`config.mk`:
```
export PLATFORM = ihp-sg13g2
export DESIGN_NAME = vedic16_seq_mul_ctrl
export DESIGN_NICKNAME = d
export VERILOG_FILES = /design/src/rtl/vedic_pkg.sv /design/src/rtl/half_adder_24bit.sv /design/src/rtl/vedic_mult8.sv /design/src/rtl/vedic16_seq_mul_ctrl.sv
export SDC_FILE = /design/constraint.sdc
export NUM_CORES = 1
export LEC_CHECK = 0
export BUFFER_PORTS_ARGS = -buffer_cell sg13g2_buf_4
export CORE_ASPECT_RATIO = 1.1
export CORE_MARGIN = 18
export CORE_UTILIZATION = 40
export CTS_BUF_LIST = sg13g2_buf_4
export DETAILED_ROUTE_END_ITERATION = 8
export MAX_ROUTING_LAYER = Metal4
export PLACE_DENSITY = 0.58
export SYNTH_ARGS = -nofsm -noshare
export SYNTH_HDL_FRONTEND = slang
export SYNTH_SLANG_ARGS = --single-unit
```
`constraint.sdc`:
```
create_clock -name clk -period 7.25 [get_ports clk]
set_input_delay 0.725 -clock clk [delete_from_list [all_inputs] [get_ports clk]]
set_output_delay 0.725 -clock clk [all_outputs]
set_load 0.05 [all_outputs]
```
`src/rtl/vedic_pkg.sv`:
```
// Shared types and widths for the sequential 16x16 Vedic multiplier.
//   state_t : scheduler states, 3-bit encoding
//   OPW/HALFW/ACCW/PW : operand, half-operand, accumulator and product widths
package vedic_pkg;

  localparam int unsigned OPW   = 16;
  localparam int unsigned HALFW = 8;
  localparam int unsigned ACCW  = 24;
  localparam int unsigned PW    = 32;

  typedef enum logic [2:0] {
    IDLE = 3'd0,
    LL   = 3'd1,
    HL   = 3'd2,
    LH   = 3'd3,
    HH   = 3'd4,
    DONE = 3'd5
  } state_t;

endpackage

```
`src/rtl/half_adder_24bit.sv`:
```
// Shared 24-bit adder; carry-out is dropped because no accumulation step can
// exceed 24 bits.
//   i_x, i_y : addends
//   o_sum    : i_x + i_y modulo 2^24
module half_adder_24bit
  import vedic_pkg::*;
(
  input  logic [ACCW-1:0] i_x,
  input  logic [ACCW-1:0] i_y,
  output logic [ACCW-1:0] o_sum
);

  assign o_sum = i_x + i_y;

endmodule

```
`src/rtl/vedic_mult8.sv`:
```
// Combinational 8x8 unsigned Vedic (Urdhva-Tiryagbhyam) multiplier built
// recursively from 2x2 and 4x4 vertical-crosswise blocks.
//   i_a, i_b : 8-bit operands
//   o_p      : 16-bit product
module vedic_mult8
  import vedic_pkg::*;
(
  input  logic [HALFW-1:0]   i_a,
  input  logic [HALFW-1:0]   i_b,
  output logic [2*HALFW-1:0] o_p
);

  // 2x2 block: gate-level vertical and crosswise terms
  function automatic logic [3:0] vm2(input logic [1:0] x, input logic [1:0] y);
    logic t1, t2, t3, c1;
    t1 = x[1] & y[0];
    t2 = x[0] & y[1];
    t3 = x[1] & y[1];
    c1 = t1 & t2;
    return {t3 & c1, t3 ^ c1, t1 ^ t2, x[0] & y[0]};
  endfunction

  // 4x4 block: four 2x2 partials combined at their weights
  function automatic logic [7:0] vm4(input logic [3:0] x, input logic [3:0] y);
    logic [3:0] q0, q1, q2, q3;
    q0 = vm2(x[1:0], y[1:0]);
    q1 = vm2(x[3:2], y[1:0]);
    q2 = vm2(x[1:0], y[3:2]);
    q3 = vm2(x[3:2], y[3:2]);
    return 8'(q0) + (8'(q1) << 2) + (8'(q2) << 2) + (8'(q3) << 4);
  endfunction

  logic [7:0] w_q0, w_q1, w_q2, w_q3;

  assign w_q0 = vm4(i_a[3:0], i_b[3:0]);
  assign w_q1 = vm4(i_a[7:4], i_b[3:0]);
  assign w_q2 = vm4(i_a[3:0], i_b[7:4]);
  assign w_q3 = vm4(i_a[7:4], i_b[7:4]);

  assign o_p = 16'(w_q0) + (16'(w_q1) << 4) + (16'(w_q2) << 4) + (16'(w_q3) << 8);

endmodule

```
`src/rtl/vedic16_seq_mul_ctrl.sv`:
```
// Sequential 16x16 unsigned multiplier: one 8x8 Vedic multiplier and one
// 24-bit adder are time-shared over four partial-product cycles.
//   clk, rst            : clock, synchronous active-high reset
//   in_valid/in_ready   : operand handshake, operands a, b
//   out_valid/out_ready : result handshake, product p (registered)
//   busy                : any state other than IDLE
module vedic16_seq_mul_ctrl
  import vedic_pkg::*;
#(
  parameter bit SKIP_ZERO = 1'b1
) (
  input  logic          clk,
  input  logic          rst,
  input  logic          in_valid,
  output logic          in_ready,
  input  logic [OPW-1:0] a,
  input  logic [OPW-1:0] b,
  output logic          out_valid,
  input  logic          out_ready,
  output logic [PW-1:0] p,
  output logic          busy
);

  state_t             r_state;
  state_t             w_next;
  logic [HALFW-1:0]   r_ah, r_al, r_bh, r_bl;
  logic [ACCW-1:0]    r_acc;
  logic [HALFW-1:0]   r_lo8;
  logic [PW-1:0]      r_p;
  logic               r_out_valid;
  logic               r_busy;

  logic [HALFW-1:0]   w_ma, w_mb;
  logic [2*HALFW-1:0] w_m;
  logic [ACCW-1:0]    w_addx, w_addy, w_sum;
  logic               w_accept;
  logic               w_zero;

  assign in_ready  = (r_state == IDLE) || ((r_state == DONE) && out_ready);
  assign w_accept  = in_valid && in_ready;
  assign w_zero    = SKIP_ZERO && ((a == '0) || (b == '0));
  assign out_valid = r_out_valid;
  assign busy      = r_busy;
  assign p         = r_p;

  vedic_mult8 u_mult (
    .i_a (w_ma),
    .i_b (w_mb),
    .o_p (w_m)
  );

  half_adder_24bit u_add (
    .i_x   (w_addx),
    .i_y   (w_addy),
    .o_sum (w_sum)
  );

  // State register
  always_ff @(posedge clk) begin
    if (rst) r_state <= IDLE;
    else     r_state <= w_next;
  end

  // Next state and state-selected datapath muxes; idle datapath in IDLE/DONE
  always_comb begin
    w_next = r_state;
    w_ma   = '0;
    w_mb   = '0;
    w_addx = '0;
    w_addy = '0;
    case (r_state)
      IDLE: if (w_accept) w_next = w_zero ? DONE : LL;
      LL: begin
        w_ma   = r_al;
        w_mb   = r_bl;
        w_addy = {16'h0, w_m[15:8]};
        w_next = HL;
      end
      HL: begin
        w_ma   = r_ah;
        w_mb   = r_bl;
        w_addx = r_acc;
        w_addy = {8'h0, w_m};
        w_next = LH;
      end
      LH: begin
        w_ma   = r_al;
        w_mb   = r_bh;
        w_addx = r_acc;
        w_addy = {8'h0, w_m};
        w_next = HH;
      end
      HH: begin
        w_ma   = r_ah;
        w_mb   = r_bh;
        w_addx = r_acc;
        w_addy = {w_m, 8'h0};
        w_next = DONE;
      end
      DONE: if (out_ready) w_next = w_accept ? (w_zero ? DONE : LL) : IDLE;
      default: w_next = IDLE;
    endcase
  end

  // Operand capture, accumulation and registered outputs
  always_ff @(posedge clk) begin
    if (rst) begin
      r_ah        <= '0;
      r_al        <= '0;
      r_bh        <= '0;
      r_bl        <= '0;
      r_acc       <= '0;
      r_lo8       <= '0;
      r_p         <= '0;
      r_out_valid <= 1'b0;
      r_busy      <= 1'b0;
    end else begin
      r_out_valid <= (w_next == DONE);
      r_busy      <= (w_next != IDLE);
      if (w_accept) begin
        {r_ah, r_al} <= a;
        {r_bh, r_bl} <= b;
      end
      case (r_state)
        LL: begin
          r_lo8 <= w_m[7:0];
          r_acc <= w_sum;
        end
        HL, LH: r_acc <= w_sum;
        // Product is published only here so p holds steady outside DONE
        HH: begin
          r_acc <= w_sum;
          r_p   <= {w_sum, r_lo8};
        end
        default: ;
      endcase
      // Zero operand short-circuits straight to a zero result
      if (w_accept && w_zero) begin
        r_acc <= '0;
        r_lo8 <= '0;
        r_p   <= '0;
      end
    end
  end

endmodule
```
# ---- Yosys cells after proc, flatten, opt, wreduce, memory -nomap -nowiden
# Index checks and enable logic that the tools add are counted.
dict set report op_classes {
  addsub 16
  eq_ne 6
  mux 9
  n_bitwise 128
  n_reduce_logical 17
}
# op count
set op_table {}
lappend op_table {{bitwise AND 1 bit} 96}
lappend op_table {{one-hot mux 24 bit (3 select lines)} 1}
lappend op_table {{adder 8 bit} 4}
lappend op_table {{logical NOT 16 bit} 2}
lappend op_table {{one-hot mux 8 bit (2 select lines)} 2}
lappend op_table {{bitwise XOR 1 bit} 32}
lappend op_table {{adder 4 x 6 -> 7 bit} 4}
lappend op_table {{adder 24 bit} 1}
lappend op_table {{adder 8 x 6 -> 8 bit} 3}
lappend op_table {{2-to-1 mux 24 bit} 1}
lappend op_table {{one-hot mux 3 bit (6 select lines)} 1}
lappend op_table {{adder 14 x 16 -> 16 bit} 1}
lappend op_table {{adder 13 x 12 -> 14 bit} 1}
lappend op_table {{adder 8 x 12 -> 13 bit} 1}
lappend op_table {{2-to-1 mux 3 bit} 4}
lappend op_table {{OR reduction 2 bit} 6}
lappend op_table {{== test 3 bit, second input constant} 3}
lappend op_table {{adder 7 x 6 -> 8 bit} 1}
lappend op_table {{== test 3 x 2 -> 1 bit, second input constant} 2}
lappend op_table {{OR reduction 4 bit} 1}
lappend op_table {{== test 3 x 1 -> 1 bit, second input constant} 1}
lappend op_table {{logical AND 1 bit} 3}
lappend op_table {{logical NOT 3 bit} 1}
lappend op_table {{nonzero test 3 bit} 1}
lappend op_table {{2 further kinds} 3}
dict set report totals {
  reg_bits 101
  in_bits 36
}

# ---- Depth between registers and ports, before layout
dict set report depth {
  word_depth 14
  mapped_depth 37
  mapped_depth_nobuf 24
}

# ---- Hierarchy
# Synthesis repeated with hierarchy kept, for this count alone.
dict set report unflattened {
  hier_cells 1441
  area_unflattened_um2 18762.2
}
# mod instances cells_each area_each_um2
set by_module_without_submodules {}
lappend by_module_without_submodules {vedic16_seq_mul_ctrl 1 606 10339.0}
lappend by_module_without_submodules {vedic_mult8 1 658 6547.3}
lappend by_module_without_submodules {half_adder_24bit 1 177 1875.9}

# ---- Least setup slack after synthesis
# No wires, ideal clock.
dict set report synth_path {
  path_type {register to register}
  startpoint {register r_state[0]}
  endpoint {register r_acc[22]}
  setup_time_ns 0.124
  arrival_ns 4.091
  t_required_ns 7.126
  setup_slack_ns 3.035
  stages_incl_launch_ff 35
  synth_period_minus_slack_ns 4.215
  path_cell_list {dfrbpq_1 > buf_8 > nor2b_1 > buf_4 > a22oi_1 > buf_4 > o21ai_1 > buf_2 > a221oi_1 > a221oi_1 > buf_1 > or2_1 > buf_1 > a221oi_1 > a221oi_1 > a21o_1 > o21ai_1 > buf_2 > a21o_1 > buf_4 > a221oi_1 > xor2_1 > a22oi_1 > xnor2_1 > and4_1 > a221oi_1 > buf_2 > a21oi_1 > or4_1 > nand3_1 > buf_2 > a221oi_1 > nor2_2 > and4_1 > or4_1}
}
dict set report synth_between {
  elab_chain_len 14
}
# item line_no
set synth_lines {}
lappend synth_lines {{from (decl)} vedic16_seq_mul_ctrl.sv:24} ;# state_t r_state;
lappend synth_lines {{from (signal assigned)} vedic16_seq_mul_ctrl.sv:61} ;# else r_state <= w_next;
lappend synth_lines {{== test 3 x 1 -> 1 bit, or another cell as far along} {vedic16_seq_mul_ctrl.sv:71, vedic16_seq_mul_ctrl.sv:124}}
lappend synth_lines {{OR reduction 2 bit (no source line)} -}
lappend synth_lines {{one-hot mux 8 bit (2 select lines)} vedic16_seq_mul_ctrl.sv:71} ;# case (r_state)
lappend synth_lines {{bitwise AND 1 bit, on equally long branches} {vedic_mult8.sv:16, vedic_mult8.sv:17}}
lappend synth_lines {{bitwise AND 1 bit} vedic_mult8.sv:19} ;# c1 = t1 & t2;
lappend synth_lines {{bitwise XOR 1 bit / bitwise AND 1 bit (equally long branches)} vedic_mult8.sv:20} ;# return {t3 & c1, t3 ^ c1, t1 ^ t2, x[0] & y[0]};
lappend synth_lines {{adder 4 x 6 -> 7 bit} vedic_mult8.sv:30} ;# return 8'(q0) + (8'(q1) << 2) + (8'(q2) << 2) + (8'(q3) << 4);
lappend synth_lines {{adder 8 x 6 -> 8 bit} vedic_mult8.sv:30}
lappend synth_lines {{adder 8 bit} vedic_mult8.sv:30}
lappend synth_lines {{adder 8 x 12 -> 13 bit} vedic_mult8.sv:40} ;# assign o_p = 16'(w_q0) + (16'(w_q1) << 4) + (16'(w_q2) << 4) + (16'(w_q3) << 8);
lappend synth_lines {{adder 13 x 12 -> 14 bit} vedic_mult8.sv:40}
lappend synth_lines {{adder 14 x 16 -> 16 bit} vedic_mult8.sv:40}
lappend synth_lines {{one-hot mux 24 bit (3 select lines)} vedic16_seq_mul_ctrl.sv:71}
lappend synth_lines {{adder 24 bit} half_adder_24bit.sv:13} ;# assign o_sum = i_x + i_y;
lappend synth_lines {{to (signal assigned)} vedic16_seq_mul_ctrl.sv:127} ;# r_acc <= w_sum;
lappend synth_lines {{to (signal assigned)} vedic16_seq_mul_ctrl.sv:129} ;# HL, LH: r_acc <= w_sum;
lappend synth_lines {{to (signal assigned)} vedic16_seq_mul_ctrl.sv:132} ;# r_acc <= w_sum;
lappend synth_lines {{to (decl)} vedic16_seq_mul_ctrl.sv:27} ;# logic [ACCW-1:0] r_acc;
# Parallel ways exist; a longest one is shown, timed or not.
# A chain may end at the register's enable or synchronous reset.

# ---- Worst setup path in the final report
# Ends and elaborated chain as after synthesis.

==> results.sh <==
export IMPL_grt_pass1_vias=10828
export IMPL_ys_seq_area_share_pct=26.4
export IMPL_synth_compound_area_share_pct=23.1
export IMPL_insertion_delay_ps=310
export IMPL_port_buffers=70
export IMPL_leakage_nw=1650
export IMPL_crit_slowest_cell="a221oi_1"
export IMPL_syn_to_final_growth_pct=8.04
export IMPL_cts_setup_buffers=0
export IMPL_vias=11206
export IMPL_critPathTopFamily="compound AO/OA/AOI/OAI gates"
export IMPL_rrSetupSlack_ps=1460
export IMPL_start_kind="register"
export IMPL_grt_max_degree=17
export IMPL_clock_path_buffers=2
export IMPL_overflow=0
export IMPL_syn_instance_count=1543
export IMPL_timing_slew_headroom_pct=79.4
export IMPL_synth_area_top_cells="dfrbpq_1 26%, nand2_1 9.9%, a21oi_1 8.1%"
export IMPL_grt_first_pass_wirelength_mm=71.6
export IMPL_timing_fmax_ghz=0.173
export IMPL_wl_metal2_mm=24.2
export IMPL_cap_viol_max_count=0
export IMPL_mostFrequentLayoutCells="255 x nand2_1, 167 x a21oi_1, 137 x nor2_1"
export IMPL_final_layout_size_suffix_gt1_share_pct=5.58
export IMPL_layout_commonest_cell="nand2_1"
export IMPL_hold_start="r_lo8[5]$_SDFFE_PP0P_"
export IMPL_worst_slew_pin_slew_ps=515
export IMPL_die_area_sq_um=63700
export IMPL_peakVddDrop_mv=1.60
export IMPL_grt_total_usage_pct=13.1
export IMPL_crit_buf_inv=4
export IMPL_place_congestion=0.688
export IMPL_fp_dieW_um=242
export IMPL_worst_setup_path_type="reg -> reg"
export IMPL_num_rows=59
export IMPL_drc=0
export IMPL_route_top_layer_used="Metal4"
export IMPL_reg2reg_from="r_state[0]$_SDFF_PP0_"
export IMPL_fp_dieH_um=263
export IMPL_synth_xor_area_share_pct=6.66
export IMPL_cts_hold_buffers=0
export IMPL_failed_checks="fanout limit"
export IMPL_wl_per_cell_um=27.1
export IMPL_finClkSkew_ps=21.3
export IMPL_vias_per_cell=6.58
export IMPL_synth_cell_types=35
export IMPL_dp_hpwl_mm=38.0
export IMPL_hold_violations=0
export IMPL_setup_violations=0
export IMPL_synth_area_sq_um=18700
export IMPL_r2r_cells=28
export IMPL_arrival_ps=5990
export IMPL_max_stage_delay_ps=370
export IMPL_fill_cells=2993
export IMPL_ioPinCount=71
export IMPL_routed_wl_mm=46.1
export IMPL_cts_inserted_buffers=17
export IMPL_yosysTopAreaCell="dfrbpq_1"
export IMPL_drv_fanout=1
export IMPL_power_density_nw_per_um2=66.7
export IMPL_synth_comb_area_leader="simple AND/OR/NAND/NOR gates"
export IMPL_fin_crit_ps=5790
export IMPL_critPathCaptureType="register"
export IMPL_path_clk_slew_ps=60
export IMPL_min_to="p[5]$_SDFFE_PP0P_"
export IMPL_start_util_pct=40.8
export IMPL_outcome="complete, but fails checks"
export IMPL_antenna_found_initial=0
export IMPL_htreeDepth=4
export IMPL_reg2reg_to="r_acc[22]$_SDFFE_PP0P_"
export IMPL_coreArea_sq_um=45900
export IMPL_fin_crit_sh_pct=79.9
export IMPL_nNetsFinal=1730
export IMPL_wl_metal3_mm=18.6
export IMPL_antenna_cells=0
export IMPL_antenna_left=0
export IMPL_wl_metal4_mm=3.28
export IMPL_hp_class="reg -> reg"
export IMPL_synth_avg_cell_area_sq_um=12.1
export IMPL_crit_fanout=8
export IMPL_setup_tns_ps=0
export IMPL_synth_simple_gate_area_share_pct=34.3
export IMPL_cts_tree="done"
export IMPL_final_area_sq_um=20200
export IMPL_cts_resized=0
export IMPL_drv_slew=0
export IMPL_root_buffer="buf_4"
export IMPL_rsz0062_at_grt="false"
export IMPL_netlist_area_leader_share_pct=26.4
export IMPL_nWellTaps=0
export IMPL_synthMuxAreaShare_pct=1.65
export IMPL_hold_path_depth=2
export IMPL_first_pass_iters=4
export IMPL_drtIter0Drc=835
export IMPL_crit_top_cell="a221oi_1"
export IMPL_ys_seq_elements=101
export IMPL_yosysWarnings=1
export IMPL_cts_sinks=101
export IMPL_crit_required_ps=7450
export IMPL_placed_area_sq_um=19900
[cells by family (layout without fill, tap and decap cells)]
family | Yosys count | in the layout
simple gates | 743 | 743
xor+xnor | 86 | 86
other cells | 1 | 101
buf+inv | 173 | 233
mux | 17 | 17
flops | 101 | 101
compound gates | 422 | 422
[worst max path at each step]
stage	start	to	slack, ps	cells past startpoint
after floorplan	r_state[0]$_SDFF_PP0_	r_acc[22]$_SDFFE_PP0P_	3030	34
after global placement	r_state[0]$_SDFF_PP0_	r_acc[22]$_SDFFE_PP0P_	1690	27
after detailed placement	r_state[0]$_SDFF_PP0_	r_acc[22]$_SDFFE_PP0P_	1540	27
after CTS	r_state[0]$_SDFF_PP0_	r_acc[22]$_SDFFE_PP0P_	1540	29
after global routing	r_state[0]$_SDFF_PP0_	r_acc[22]$_SDFFE_PP0P_	890	27
final	r_state[0]$_SDFF_PP0_	r_acc[22]$_SDFFE_PP0P_	1460	28
[registers in the layout (all words and copies together), names as in the netlist]
signal	cells
busy	1
out_valid	1
p	32
r_acc	24
r_ah	8
r_al	8
r_bh	8
r_bl	8
r_lo8	8
r_state	3
[power by group]
group          switching [mW]  internal (mW)  total (mW)
Combinational           0.214         0.0973       0.311
Clock                   0.141         0.0908       0.233
Sequential             0.0153          0.791       0.806
Total                   0.370          0.979        1.35
[stage by stage]
stage	hold slack, ps	setup WS [ps]	util, %	total power, mW	std cells
2_1_floorplan	273	3030	-	1.04	1643
5_1_grt	315	893	44.1	1.41	1703
4_1_cts	308	1540	44.1	1.36	1703
3_5_place_dp	294	1540	43.4	1.13	1675
3_3_place_gp	288	1690	43.4	1.13	1675
6_report	303	1460	44.1	1.35	1703
[cells in the mapped netlist]
cell type    n
and3_1      16
or2_1       25
buf_8        7
tiehi        1
nor4_2       1
nand2b_1    24
nand2_2      1
a21oi_2      2
o21ai_1    113
nor2b_1     35
and4_1      10
nand3_1     56
buf_2       36
nor3_2       1
nand4_1     23
nor3_1      42
a21oi_1    167
a21o_1      49
xor2_1      26
a22oi_1     53
dfrbpq_1   101
nand3b_1    18
or3_1        8
a221oi_1    38
nor2_1     137
nor2_2       3
nor4_1      30
inv_1       23
nand2_1    255
and2_1      47
xnor2_1     60
buf_1       95
buf_4       12
mux2_1      17
or4_1       11
[cell type report]
class	count	area (sq um)	share of cell area [%]
flip-flops and latches	101	4950	24.4
clock buffers	17	247	1.22
inverters	23	125	0.619
clock inverters	11	59.9	0.296
repair buffers	182	1830	9.04
multi-input cells	1268	12300	60.8
tie cells	101	733	3.62
[worst min-delay path, stage by stage (launching register included)]
cell and delay (ps):
dfrbpq_1 190, nand2_1 40, a21oi_1 50
[layer usage]
layer / up-vias / GRT usage, %
Metal5: - / -
Metal4: 0 / 0.749
Metal1: 5654 / -
Metal2: 5153 / 24.9
Metal3: 399 / 13.6
Power figures use the tool's default switching activity.
